===== src/rtl/mem_pkg.sv =====
`default_nettype none
// ============================================================================
// Module      : mem_pkg
// Description : Shared types and constants for the two-requester memory
//               arbiter: FSM state encoding, request-source encoding,
//               I/O window sizing and the I/O-window address decode.
// Revision    : 1.0 - initial release
// ============================================================================
package mem_pkg;

    // Transaction sequencer states: arbitrate, drive the access, acknowledge.
    typedef enum logic [1:0] {
        IDLE   = 2'd0,
        ACCESS = 2'd1,
        ACK    = 2'd2
    } state_t;

    // Which requester owns the current transaction.
    typedef enum logic {
        SRC_FETCH = 1'b0,
        SRC_DATA  = 1'b1
    } src_t;

    localparam int          DEFAULT_PORT_EXPONENT = 3;
    localparam int unsigned PORT_COUNT            = 2 ** DEFAULT_PORT_EXPONENT;
    localparam int unsigned IO_LIMIT              = 2 * PORT_COUNT;

    // An address belongs to the I/O window when it lies below the limit.
    // The limit is passed in so a top built with a non-default exponent
    // decodes its own window.
    function automatic logic is_io(input logic [15:0] addr,
                                   input int unsigned limit = IO_LIMIT);
        return ({16'd0, addr} < limit);
    endfunction

endpackage
`default_nettype wire


===== src/rtl/mem_arb_pick.sv =====
`default_nettype none
// ============================================================================
// Module      : mem_arb_pick
// Description : Purely combinational grant selection between the fetch and
//               data requesters.
//               Build option MEM_ARB_RR_EN:
//                 defined   - round-robin; on contention the requester that
//                             was not granted last wins.
//                 undefined - fixed priority; data always beats fetch and
//                             the last-grant input is ignored.
// Ports       : i_f_req  - fetch request
//               i_d_req  - data request
//               i_last   - source granted most recently
//               o_valid  - at least one request present
//               o_grant  - selected source (meaningful when o_valid = 1)
// Revision    : 1.0 - initial release
// ============================================================================
module mem_arb_pick
    import mem_pkg::*;
(
    input  logic i_f_req,
    input  logic i_d_req,
    input  src_t i_last,
    output logic o_valid,
    output src_t o_grant
);

    assign o_valid = i_f_req | i_d_req;

`ifdef MEM_ARB_RR_EN
    always_comb begin
        o_grant = SRC_DATA;
        if (i_f_req && i_d_req) begin
            // Contention: hand the port to whoever did not have it last.
            o_grant = (i_last == SRC_DATA) ? SRC_FETCH : SRC_DATA;
        end else if (i_f_req) begin
            o_grant = SRC_FETCH;
        end
    end
`else
    // The last-grant history has no influence under fixed priority.
    logic w_unused_last;
    assign w_unused_last = i_last;

    assign o_grant = i_d_req ? SRC_DATA : SRC_FETCH;
`endif

endmodule
`default_nettype wire


===== src/rtl/mem_arbiter.sv =====
`default_nettype none
// ============================================================================
// Module      : mem_arbiter
// Description : Two-requester memory arbiter in front of the 16-bit data RAM.
//               Serialises instruction fetches and load/store accesses onto
//               the single RAM port and steers addresses inside the I/O
//               window (0 .. 2*2^PORT_EXPONENT-1) to the I/O bus instead.
//               Every transaction is IDLE (arbitrate) -> ACCESS -> ACK.
//               Build option MEM_ARB_RR_EN selects round-robin arbitration
//               (see mem_arb_pick); otherwise data has fixed priority.
// Ports       : clk, rst_n                 - clock, async active-low reset
//               i_f_req/i_f_addr           - fetch request (held until ack)
//               o_f_ack/o_f_rdata          - fetch ack pulse / read data
//               i_d_req/i_d_we/i_d_addr/
//               i_d_wdata                  - data request (held until ack)
//               o_d_ack/o_d_rdata          - data ack pulse / read data
//               o_ram_read/o_ram_write/
//               o_ram_addr/o_ram_d_in      - RAM port (write commits on negedge)
//               i_ram_d_out                - RAM read data (combinational)
//               o_io_read/o_io_write/
//               o_io_addr/o_io_wdata       - I/O port bus
//               i_io_rdata                 - I/O read data
// Revision    : 1.0 - initial release
// ============================================================================
module mem_arbiter
    import mem_pkg::*;
#(
    parameter int PORT_EXPONENT = DEFAULT_PORT_EXPONENT
) (
    input  logic        clk,
    input  logic        rst_n,

    input  logic        i_f_req,
    input  logic [15:0] i_f_addr,
    output logic        o_f_ack,
    output logic [15:0] o_f_rdata,

    input  logic        i_d_req,
    input  logic        i_d_we,
    input  logic [15:0] i_d_addr,
    input  logic [15:0] i_d_wdata,
    output logic        o_d_ack,
    output logic [15:0] o_d_rdata,

    output logic        o_ram_read,
    output logic        o_ram_write,
    output logic [15:0] o_ram_addr,
    output logic [15:0] o_ram_d_in,
    input  logic [15:0] i_ram_d_out,

    output logic        o_io_read,
    output logic        o_io_write,
    output logic [15:0] o_io_addr,
    output logic [15:0] o_io_wdata,
    input  logic [15:0] i_io_rdata
);

    localparam int unsigned c_IO_LIMIT = 2 * (2 ** PORT_EXPONENT);

    // Sequencer and transaction registers
    state_t      r_state;
    src_t        r_src;
    src_t        r_last;
    logic        r_io;
    logic        r_we;
    logic [15:0] r_addr;
    logic [15:0] r_wdata;

    // Registered outputs
    logic        r_ram_read;
    logic        r_ram_write;
    logic        r_io_read;
    logic        r_io_write;
    logic        r_f_ack;
    logic        r_d_ack;
    logic [15:0] r_f_rdata;
    logic [15:0] r_d_rdata;

    // Winner selection and its request fields
    logic        w_valid;
    src_t        w_grant;
    logic [15:0] w_win_addr;
    logic [15:0] w_win_wdata;
    logic        w_win_we;
    logic        w_win_io;
    logic [15:0] w_rdata;

    mem_arb_pick u_pick (
        .i_f_req (i_f_req),
        .i_d_req (i_d_req),
        .i_last  (r_last),
        .o_valid (w_valid),
        .o_grant (w_grant)
    );

    // Fetches are always reads; their write-enable and write data are forced
    // to zero so a stale d_we can never turn a fetch into a write.
    assign w_win_addr  = (w_grant == SRC_DATA) ? i_d_addr  : i_f_addr;
    assign w_win_wdata = (w_grant == SRC_DATA) ? i_d_wdata : 16'h0000;
    assign w_win_we    = (w_grant == SRC_DATA) & i_d_we;
    assign w_win_io    = is_io(w_win_addr, c_IO_LIMIT);

    assign w_rdata     = r_io ? i_io_rdata : i_ram_d_out;

    // Strobes are loaded in IDLE so they are high exactly for the ACCESS
    // cycle and come straight from flops (glitch-free). The async reset
    // drops them immediately, which aborts a write before the RAM's negedge.
    always_ff @(posedge clk or negedge rst_n) begin
        if (!rst_n) begin
            r_state     <= IDLE;
            r_src       <= SRC_FETCH;
            r_last      <= SRC_FETCH;
            r_io        <= 1'b0;
            r_we        <= 1'b0;
            r_addr      <= 16'h0000;
            r_wdata     <= 16'h0000;
            r_ram_read  <= 1'b0;
            r_ram_write <= 1'b0;
            r_io_read   <= 1'b0;
            r_io_write  <= 1'b0;
            r_f_ack     <= 1'b0;
            r_d_ack     <= 1'b0;
            r_f_rdata   <= 16'h0000;
            r_d_rdata   <= 16'h0000;
        end else begin
            r_ram_read  <= 1'b0;
            r_ram_write <= 1'b0;
            r_io_read   <= 1'b0;
            r_io_write  <= 1'b0;
            r_f_ack     <= 1'b0;
            r_d_ack     <= 1'b0;

            case (r_state)
                IDLE: begin
                    if (w_valid) begin
                        r_src       <= w_grant;
                        r_last      <= w_grant;
                        r_io        <= w_win_io;
                        r_we        <= w_win_we;
                        r_addr      <= w_win_addr;
                        r_wdata     <= w_win_wdata;
                        r_ram_read  <= ~w_win_io & ~w_win_we;
                        r_ram_write <= ~w_win_io &  w_win_we;
                        r_io_read   <=  w_win_io & ~w_win_we;
                        r_io_write  <=  w_win_io &  w_win_we;
                        r_state     <= ACCESS;
                    end
                end

                ACCESS: begin
                    // Only the winner's read register changes; writes leave
                    // both read registers untouched.
                    if (!r_we) begin
                        if (r_src == SRC_FETCH) begin
                            r_f_rdata <= w_rdata;
                        end else begin
                            r_d_rdata <= w_rdata;
                        end
                    end
                    r_f_ack <= (r_src == SRC_FETCH);
                    r_d_ack <= (r_src == SRC_DATA);
                    r_state <= ACK;
                end

                ACK: begin
                    r_state <= IDLE;
                end

                default: begin
                    r_state <= IDLE;
                end
            endcase
        end
    end

    assign o_f_ack     = r_f_ack;
    assign o_f_rdata   = r_f_rdata;
    assign o_d_ack     = r_d_ack;
    assign o_d_rdata   = r_d_rdata;
    assign o_ram_read  = r_ram_read;
    assign o_ram_write = r_ram_write;
    assign o_ram_addr  = r_addr;
    assign o_ram_d_in  = r_wdata;
    assign o_io_read   = r_io_read;
    assign o_io_write  = r_io_write;
    assign o_io_addr   = r_addr;
    assign o_io_wdata  = r_wdata;

endmodule
`default_nettype wire


===== config.mk =====
export PLATFORM = asap7
export DESIGN_NAME = mem_arbiter
export DESIGN_NICKNAME = d
export VERILOG_FILES = /design/src/rtl/mem_pkg.sv /design/src/rtl/mem_arb_pick.sv /design/src/rtl/mem_arbiter.sv
export SDC_FILE = /design/constraint.sdc
export NUM_CORES = 1
export LEC_CHECK = 0
export BUFFER_PORTS_ARGS = -buffer_cell BUFx2_ASAP7_75t_R
export CAP_MARGIN = 25
export CELL_PAD_IN_SITES_DETAIL_PLACEMENT = 0
export CELL_PAD_IN_SITES_GLOBAL_PLACEMENT = 1
export CORE_MARGIN = 1.5
export CORE_UTILIZATION = 30
export CORNER = BC
export CTS_CLUSTER_DIAMETER = 50
export CTS_CLUSTER_SIZE = 25
export DETAILED_ROUTE_END_ITERATION = 8
export GPL_TIMING_DRIVEN = 0
export PLACE_DENSITY = 0.67
export SYNTH_ARGS = -nofsm -noshare
export SYNTH_HDL_FRONTEND = slang
export SYNTH_HIERARCHICAL = 1
export SYNTH_MINIMUM_KEEP_SIZE = 0
export SYNTH_SLANG_ARGS = --single-unit

===== constraint.sdc =====
# times in ps, capacitances in fF
create_clock -name clk -period 210 [get_ports clk]
set_input_delay 31.5 -clock clk [delete_from_list [all_inputs] [get_ports clk]]
set_output_delay 31.5 -clock clk [all_outputs]
set_load 1 [all_outputs]

# == Yosys cells after proc, flatten, opt, wreduce, memory -nomap -nowiden ==
# Cells that the tools add are included.
# W data, S select, Z words.
# classes
n_lt_le_gt_ge,1
n_eq_ne,2
mux,16
bitwise_logic,10
n_reduce_logical,4
# op_table
op,count
$mux W16,3
$lt A16 B5 Y1 const B,1
$mux W1,11
$reduce_and A3 Y1,2
$and A1 B1 Y1,5
$not A1 Y1,4
$pmux W2 S2,1
$eq A2 B1 Y1 const B,1
$logic_not A2 Y1,1
$mux W2,1
$ne A2 B1 Y1 const B,1
$reduce_and A2 Y1,1
$or A1 B1 Y1,1
# totals
ff_bits,75
in_bits,85
output_inout_bits,102
elab_cells,47

# == Longest topological paths before layout ==
# Gate-level depths: netlist of the first run.
# logic_depth
word_depth,7
ltp_mapped,9
depth_no_buf,7

# == By module ==
# The synthesis of the first run kept the hierarchy.
# by_module_without_submodules
module,n_inst,cells_each,area_each_um2,seq_area_each_um2
mem_arbiter,1,427,57.022,28.431
mem_arb_pick,1,2,0.248,0.000

# == Worst setup path before layout of the first run ==
# OpenSTA, ideal clock, no wires.
# synth_path
path_type,register to register
start,register r_state[0]
end,"register r_wdata[13], in the netlist o_io_wdata[13]"
setup_time_ps,14.7
arrival_ps,154.6
required_time_ps,195.3
setup_slack_ps,40.7
stages_incl_launch_ff,9
path_buffers,3
period_less_slack_ps,169.3
cell_sequence,DFFASRHQNx1 -> INVx2 -> OR3x1 -> BUFx6f -> INVx4 -> BUFx12f -> BUFx12f -> AND3x1 -> AO21x2
# synth_via
elab_chain_cells,2
# synth_lines
element,line_no,source
"start, declared",mem_arbiter.sv:61,state_t r_state;
"start signal, assigned",mem_arbiter.sv:110,r_state <= IDLE;
"start signal, assigned",mem_arbiter.sv:146,r_state <= ACCESS;
"start signal, assigned",mem_arbiter.sv:162,r_state <= ACK;
$logic_not A2 Y1,mem_arbiter.sv:133,case (r_state)
$reduce_and A2 Y1 (no line),n/a,
"end signal, assigned",mem_arbiter.sv:141,r_wdata <= w_win_wdata;
"end, declared",mem_arbiter.sv:67,logic [15:0] r_wdata;
# No other way between the ends.
# A chain may end at the register's enable or synchronous reset.

# == Final worst setup path of the first run ==
# layout_path
start,register r_state[1]
end,"register r_wdata[1], in the netlist o_io_wdata[1]"
# The elaborated chain is that of the path after synthesis.

==> flow_summary_export.csv, run 1 <==
group,metric,value,unit
floorplan,dieArea,282.8,µm²
cells_and_area,layout-drive-gt1-share,49.65,%
sta,period_needed,184.4,ps
drt,drtAntennaViolNets,0,
global_route,grt_pass1_wl,2.395,mm
sta,fin_hold_ws,-0.01470,ps
sta,setup_violations,0,
placement,placement.setup.worst_slack,20.88,ps
placement,gp_congestion,0.5793,
cts,clock_latency,46,ps
floorplan,core-area,185.9,µm²
job,maxCapViolations,0,
outcome,violations,"negative hold slack",
power_and_ir_drop,ir_drop,0.005633,V
sta,tightest_slew,132.3,ps
cts,cts_tree,"built",
global_route,grt.m2_usage,15.02,%
cts,cts_buffers,9,
cells_and_area,syn_to_final_growth,38.09,%
sta,finalMaxSlewViolations,0,
global_route,grt_pass1_vias,4495,
synth,syn_area_per_cell,0.1335,µm²
cells_and_area,final_common_cell,"BUFx2",
sta,clock.fmax,5.424,GHz
synth,yosysWarningCount,33,
drt,viasPerCell,5.659,
synth,ys_seq_area_share,49.64,%
floorplan,ioPinCount,187,
cells_and_area,final_cell_mix,"237 x BUFx2, 91 x INVx1, 75 x DFFASRHQNx1, 75 x TIEHIx1, 48 x NAND2x1",
setup_path,endpoint_kind,"register",
power_and_ir_drop,p_per_area,38220,nW/µm²
setup_path,startpoint_type,"register",
synth,yosysUniqueCellTypes,24,
drt,vias,4567,
setup_path,worst-r2r-cell-count,8,
sta,fin_worst_skew,2.365,ps
global_route,grt_max_degree,43,
placement,portBuffers,186,
cts,clkTransAtPathRegs,19,ps
cts,htreeDepth,3,
floorplan,die_w,16.82,µm
cts,cts_root_buf,"BUFx4",
power_and_ir_drop,power,3.023,mW
outcome,status,"complete, but fails checks",
drt,totalWireLength,1.553,mm
cells_and_area,nNetsFinal,787,
drt,drtPass1Iterations,2,
floorplan,placementRows,50,
setup_path,required,244,ps
cts,max-clock-path-buffers,2,
setup_path,worstSetupPathType,"reg2reg",
sta,rsz0062_at_grt,"false",
drt,routedWlPerCell,1.924,µm
drt,drt_iter0_markers,71,
floorplan,die_h,16.82,µm
setup_path,cp_max_fo,10,
sta,hold_viol_final,1,
placement,dp.final_hpwl,1.266,mm
global_route,grt.total_usage,6.641,%
sta,maxSlewHeadroom,58.65,%
power_and_ir_drop,leakage,39.04,nW
sta,fin_ws,25.65,ps
global_route,use_m4,3.656,%
synth,netlist_area,57.27,µm²
drt,drc_errors,0,
global_route,top_usage_layer,"M2",
sta,fin_tns_setup,0,ps
synth,synth_seq_cells,75,
sta,period_share,87.79,%
cts,cts.sinks,75,
global_route,use_m3,11.71,%
cts,cts_resized,0,
cells_and_area,antenna_cells,0,
global_route,overflow,0,
floorplan,initial_core_util,30.81,%
min_path,min_path_type,"in2async",
synth,syn_inst,429,
setup_path,cp.arrival,218,ps
[layer usage]
| metal | routed length, µm | part of all wire [%] | up-vias |
|---|---|---|---|
| M7 | 0 | 0 | - |
| M6 | 0 | 0 | 0 |
| M2 | 639 | 41 | 2414 |
| M3 | 649 | 42 | 294 |
| M4 | 188 | 12 | 87 |
| M5 | 75 | 4.8 | 0 |
| M1 | - | - | 1772 |
[cell families (layout without fill, tap and decap cells)]
group	count (synthesis)	after routing	share of synthesized area (%)
flops	75	75	49.64
compound gates	103	103	19.02
simple gates	98	98	15.45
buf+inv	152	356	15.81
other cells	1	75	0.07637
[cells in the mapped netlist (all sizes together)]
cell	number	area share [%]
AOI211	1	0.31
TIEHI	1	0.076
OR3	1	0.15
OA211	17	3.5
OR4	3	0.53
AOI221	1	0.36
DFFASRHQN	75	50
AO21	35	5.8
INV	96	7.5
NAND2	48	7.3
AND3	19	2.9
BUF	56	8.3
OR5	5	1.0
OA21	33	5.9
AOI21	16	3.3
AND2	19	2.9
NOR2	2	0.31
OR2	1	0.31
[through the flow]
stage	hold slack, ps	area [µm²]	std cells	utilization, %
finish	-0.01470	79.08	807	42.54
detailed placement	39.44	77.30	790	41.58
floorplan	14.60	60.51	503	-
global placement	39.40	76.98	789	41.41
global route	1.080	79.08	807	42.54
CTS	0.04459	79.08	807	42.54
[registers in the layout (all words and copies together) (netlist names), 2 cells and up]
signal and flops:
r_state 2, o_f_rdata 16, o_io_wdata 16, o_d_rdata 16, o_io_addr 16
[final timing paths]
| check | start | end | slack, ps |
|---|---|---|---|
| setup / recovery | r_state[1]$_DFFE_PN0P_ | o_io_wdata[1]$_DFFE_PN0P_ | 26 |
| hold / removal | rst_n | o_io_wdata[6]$_DFFE_PN0P_ | -0.01 |
| setup reg to reg | r_state[1]$_DFFE_PN0P_ | o_io_wdata[1]$_DFFE_PN0P_ | 26 |
| hold reg to reg | o_io_addr[5]$_DFFE_PN0P_ | o_io_addr[5]$_DFFE_PN0P_ | 39 |
| max in group asynchronous | rst_n | o_f_rdata[7]$_DFFE_PN0P_ | 136 |
| min in group clk | i_d_wdata[0] | o_io_wdata[0]$_DFFE_PN0P_ | 4 |
[where the power goes]
group          total, mW  switching, mW  internal (mW)
logic               1.59          0.699          0.892
clock network      0.361          0.200          0.160
registers           1.07          0.165          0.906
[worst max-delay path, cell delays in order (launching register included)]
cell	delay, ps
DFFASRHQNx1	52
INVx2	10
OR3x1	22
BUFx6f	16
INVx4	8
BUFx12f	14
BUFx12f	14
AND3x1	18
AO21x2	12
[area by class of cell]
| cell class | count | area, µm² |
|---|---|---|
| buffer | 56 | 4.753 |
| clock buffer | 11 | 1.268 |
| clock inverter | 5 | 0.4374 |
| fill | 1024 | 106.8 |
| inverter | 96 | 4.301 |
| multi-input combinational | 201 | 19.74 |
| sequential | 75 | 28.43 |
| tap | 100 | 2.916 |
| tie | 75 | 3.281 |
| timing repair buffer | 188 | 13.95 |
[what timing repair did]
item                                   in CTS  in global routing
hold buffers                                1                  0
setup endpoints to repair                   0                  0
setup buffers                               0                  0
endpoints found under the hold margin       1                  0
Power figures use the tool's default switching activity.
==> run 2, diff against run 1 <==
CORE_UTILIZATION = 38   (was 30)
PLACE_DENSITY = unset   (was 0.67)
PLACE_DENSITY_LB_ADDON = 0.1   (was unset)
==> flow_summary_export.csv, run 2 (synthesized netlist as in run 1, its figures left out) <==
group,metric,value,unit
outcome,status,"finished, final reports clean",
drt,drt_iter0_markers,78,
sta,period_share,86.77,%
floorplan,core-area,148.9,µm²
cts,max-clock-path-buffers,2,
setup_path,worst-r2r-cell-count,8,
global_route,grt_pass1_vias,4575,
power_and_ir_drop,ir_drop,0.007694,V
drt,vias,4596,
setup_path,cp.depth,8,
drt,route.m4.wl,141,µm
min_path,min_path_type,"in2reg",
cells_and_area,final_area,79.11,µm²
cts,cts_tree,"built",
global_route,top_usage_layer,"M2",
setup_path,cp_max_fo,10,
setup_path,crit_buf_inv,5,
setup_path,slowest_stage,"DFFASRHQNx1",
power_and_ir_drop,p_per_area,38670,nW/µm²
sta,finalMaxSlewViolations,0,
setup_path,worstSetupPathType,"reg2reg",
cells_and_area,final_common_cell,"BUFx2",
sta,fin_ws,27.78,ps
floorplan,ioPinCount,187,
drt,drtAntennaViolNets,0,
cts,cts.sinks,75,
global_route,overflow,0,
placement,place_area,77.01,µm²
sta,fin_hold_ws,5.337,ps
placement,portBuffers,186,
cts,clock_latency,46,ps
drt,routedWlPerCell,1.842,µm
setup_path,crit_start,"r_state[1]$_DFFE_PN0P_",
setup_path,required,244,ps
cells_and_area,antenna_cells,0,
cells_and_area,final_cell_mix,"241 x BUFx2, 91 x INVx1, 75 x DFFASRHQNx1, 75 x TIEHIx1, 48 x NAND2x1",
sta,fin_worst_skew,2.459,ps
setup_path,reg2reg_from,"r_state[1]$_DFFE_PN0P_",
placement,dp.final_hpwl,1.176,mm
min_path,hold_start,"i_d_wdata[1]",
cts,cts_setup_buffers,0,
job,maxCapViolations,0,
cells_and_area,nNetsFinal,788,
cells_and_area,syn_to_final_growth,38.14,%
placement,placement.setup.worst_slack,23.10,ps
setup_path,cp.arrival,216,ps
floorplan,die_h,15.28,µm
setup_path,path_cells,"INVx2 -> OR3x1 -> BUFx6f -> INVx4 -> BUFx12f -> BUFx12f -> AND3x1 -> AO21x2",
setup_path,critPathMostFrequentCell,"BUFx12f",
drt,totalWireLength,1.470,mm
global_route,use_m4,3.525,%
floorplan,dieArea,233.4,µm²
floorplan,placementRows,45,
sta,setup_violations,0,
sta,clock.fmax,5.488,GHz
setup_path,endpoint_kind,"register",
drt,wl_m3,655,µm
drt,drtPass1Iterations,3,
min_path,hold_depth,3,
global_route,grt_max_degree,43,
sta,hold_viol_final,0,
cts,htreeDepth,3,
setup_path,max_stage_delay,51,ps
floorplan,initial_core_util,38.45,%
global_route,grt_pass1_wl,2.283,mm
global_route,grt.total_usage,7.793,%
sta,rsz0062_at_grt,"false",
cts,cts_root_buf,"BUFx4",
global_route,use_m3,14.55,%
setup_path,startpoint_type,"register",
floorplan,die_w,15.28,µm
drt,m2_length,561,µm
drt,drc_errors,0,
placement,gp_congestion,0.5283,
global_route,grt.m2_usage,16.25,%
cts,cts_buffers,9,
sta,fin_tns_setup,0,ps
sta,maxSlewHeadroom,61.52,%
setup_path,crit_family,"buffers and inverters",
drt,viasPerCell,5.759,
sta,tightest_slew,123.1,ps
sta,period_needed,182.2,ps
cts,clkTransAtPathRegs,17,ps
power_and_ir_drop,leakage,39.34,nW
cells_and_area,layout-drive-gt1-share,49.72,%
-- run 2: changes by cell type in the layout (fill, tap and decap cells not counted), sizes merged --
cell,before,now
INV,101,96
BUF,255,261
-- run 2: final timing paths --
path / to / slack [ps]
max: o_io_wdata[12]$_DFFE_PN0P_ / 28
min: o_io_wdata[1]$_DFFE_PN0P_ / 5
max reg2reg: o_io_wdata[12]$_DFFE_PN0P_ / 28
min reg2reg: o_io_addr[9]$_DFFE_PN0P_ / 39
max in group asynchronous: o_io_addr[11]$_DFFE_PN0P_ / 127
min in group asynchronous: o_d_rdata[10]$_DFFE_PN0P_ / 12
-- run 2: area by class of cell --
| cell class | instances | area [µm²] |
|---|---|---|
| fill | 875 | 69.82 |
| sequential | 75 | 28.43 |
| multi-input combinational | 201 | 19.74 |
| timing repair buffer | 189 | 14.03 |
| buffer | 56 | 4.753 |
| inverter | 96 | 4.301 |
| tie | 75 | 3.281 |
| tap | 90 | 2.624 |
| clock buffer | 16 | 1.954 |
-- run 2: timing repair --
item,CTS,global route
endpoints found under the hold margin,1,1
hold buffers,1,1
endpoints found under the setup margin,0,0
gates resized for setup,0,0
-- run 2: worst reg2reg max path, stage delays in order (launching register included) --
cell and delay (ps):
DFFASRHQNx1 51, INVx2 11, OR3x1 22, BUFx6f 16
INVx4 9, BUFx12f 14, BUFx12f 16, AND3x1 20
AO21x2 12
-- run 2: power breakdown --
group | internal, mW | switching [mW]
sequential | 0.906 | 0.163
combinational | 0.892 | 0.690
clock | 0.226 | 0.181
-- run 2: layer usage --
layer,up-vias,share of wire [%]
M7,-,0
M4,115,9.6
M2,2434,38
M3,273,45
M6,0,0
M5,0,7.6
M1,1774,-
-- run 2: metrics by stage --
step	utilization [%]	power, mW	std cells
5_1_grt	53.12	3.197	798
4_1_cts	53.07	3.095	797
2_1_floorplan	-	2.115	503
6_report	53.12	3.059	798
3_3_place_gp	51.49	2.677	779
3_5_place_dp	51.71	2.689	780
==> run 3, diff against run 2 <==
PLACE_DENSITY = 0.86   (was unset)
PLACE_DENSITY_LB_ADDON = unset   (was 0.1)
==> flow_summary_export.csv, run 3 (synthesized netlist as in run 1, its figures left out) <==
group,metric,value,unit
outcome,status,"finished, final reports clean",
sta,clock.fmax,5.434,GHz
global_route,grt_max_degree,28,
cts,clock_latency,47,ps
setup_path,cp_max_fo,10,
power_and_ir_drop,ir_drop,0.006270,V
sta,setup_violations,0,
placement,gp_congestion,0.5633,
cts,htreeDepth,3,
power_and_ir_drop,intPower,1.972,mW
global_route,grt_pass1_wl,2.228,mm
floorplan,die_w,15.28,µm
sta,tightest_slew,95.62,ps
setup_path,required,244,ps
power_and_ir_drop,p_per_area,38170,nW/µm²
cells_and_area,layout-drive-gt1-share,50.00,%
global_route,grt.total_usage,7.565,%
setup_path,endpoint_kind,"register",
sta,fin_tns_setup,0,ps
cts,cts_tree,"built",
floorplan,dieArea,233.4,µm²
power_and_ir_drop,p_clk_share,12.2,%
cells_and_area,antenna_cells,0,
cells_and_area,final_common_cell,"BUFx2",
floorplan,ioPinCount,187,
floorplan,die_h,15.28,µm
drt,vias,4596,
setup_path,cp.arrival,218,ps
power_and_ir_drop,pwr-share-seq,35.3,%
sta,finalMaxSlewViolations,0,
drt,viasPerCell,5.731,
drt,drc_errors,0,
sta,period_needed,184.0,ps
cells_and_area,fin_util,53.34,%
cts,clkTransAtPathRegs,18,ps
global_route,grt_pass1_vias,4475,
placement,portBuffers,186,
cells_and_area,nNetsFinal,792,
placement,dp.final_hpwl,1.206,mm
sta,rsz0062_at_grt,"false",
floorplan,core-area,148.9,µm²
floorplan,initial_core_util,38.45,%
drt,routedWlPerCell,1.810,µm
placement,placement.setup.worst_slack,23.95,ps
sta,fin_ws,25.96,ps
setup_path,startpoint_type,"register",
cells_and_area,nFillCells,790,
sta,maxSlewHeadroom,70.12,%
min_path,min_path_type,"in2async",
drt,totalWireLength,1.452,mm
cts,cts_resized,0,
cts,cts_buffers,9,
floorplan,placementRows,45,
setup_path,worstSetupPathType,"reg2reg",
sta,fin_hold_ws,3.575,ps
global_route,overflow,0,
sta,period_share,87.64,%
cts,cts.sinks,75,
power_and_ir_drop,power_frac_comb,52.5,%
setup_path,worst-r2r-cell-count,8,
sta,hold_viol_final,0,
power_and_ir_drop,leakage,39.60,nW
cells_and_area,final_cell_mix,"241 x BUFx2, 91 x INVx1, 75 x DFFASRHQNx1, 75 x TIEHIx1, 48 x NAND2x1",
power_and_ir_drop,p_sw,1.061,mW
cts,max-clock-path-buffers,2,
cts,cts_root_buf,"BUFx4",
setup_path,regToRegSetupSlack,26,ps
drt,drt_iter0_markers,84,
setup_path,reg2reg_to,"o_io_wdata[9]$_DFFE_PN0P_",
drt,drtPass1Iterations,3,
sta,fin_worst_skew,2.182,ps
job,maxCapViolations,0,
drt,drtAntennaViolNets,0,
cells_and_area,syn_to_final_growth,38.72,%
setup_path,reg2reg_from,"r_state[1]$_DFFE_PN0P_",
power_and_ir_drop,p_sw_share,34.99,%
==> run 3: critical path, cell delays in order, from the launching register on <==
cell and delay (ps):
DFFASRHQNx1 52, INVx2 11, OR3x1 23, BUFx6f 17
INVx4 7, BUFx12f 14, BUFx12f 14, AND3x1 18
AO21x2 12
==> run 3: final cells by class <==
type | count | area (µm²) | area share [%]
Tie cell | 75 | 3.281 | 4.129
Tap cell | 90 | 2.624 | 3.303
Clock buffer | 11 | 1.327 | 1.670
Inverter | 96 | 4.301 | 5.414
Clock inverter | 5 | 0.4228 | 0.5322
Multi-Input combinational cell | 201 | 19.74 | 24.85
Sequential cell | 75 | 28.43 | 35.79
Timing Repair Buffer | 193 | 14.57 | 18.33
Buffer | 56 | 4.753 | 5.983
==> run 3: stage by stage <==
stage	cell area [µm²]	total power, mW	instances
2_1_floorplan	60.51	2.115	503
3_3_place_gp	76.69	2.675	779
3_5_place_dp	77.33	2.693	781
4_1_cts	79.23	3.062	799
5_1_grt	79.45	3.163	802
6_report	79.45	3.033	802
==> run 3: how the worst max path moves through the flow <==
stage | startpoint | to | slack (ps) | depth (start not counted)
after floorplan | r_state[0]$_DFFE_PN0P_ | o_io_wdata[13]$_DFFE_PN0P_ | 41 | 8
after global placement | i_d_req | o_io_read$_DFF_PN0_ | 25 | 7
after CTS | r_state[1]$_DFFE_PN0P_ | o_io_wdata[11]$_DFFE_PN0P_ | 27 | 8
after global routing | r_state[1]$_DFFE_PN0P_ | o_io_wdata[4]$_DFFE_PN0P_ | 20 | 8
final | r_state[1]$_DFFE_PN0P_ | o_io_wdata[9]$_DFFE_PN0P_ | 26 | 8
after detailed placement | i_d_req | o_io_read$_DFF_PN0_ | 24 | 7
==> run 3: what timing repair did <==
action,in CTS,in global routing
hold buffers,2,3
setup buffers,0,0
endpoints found under the hold margin,23,3
==> run 3: power groups by stage <==
| stage | Combinational [mW] | Clock, mW | Sequential [mW] |
|---|---|---|---|
| 5_1_grt | 1.68 | 0.394 | 1.09 |
| 6_report | 1.59 | 0.369 | 1.07 |
| 4_1_cts | 1.61 | 0.375 | 1.07 |
| 3_3_place_gp | 1.59 | 0 | 1.08 |
| 3_5_place_dp | 1.61 | 0 | 1.09 |
| 2_1_floorplan | 1.05 | 0 | 1.07 |
==> run 3: per-layer routing <==
layer / wire length, µm / track usage, %
M2: 565 / 16.87
M3: 620 / 13.70
M4: 198 / 4.021
M5: 68 / 2.823
M6: 0 / 0
M7: 0 / 0
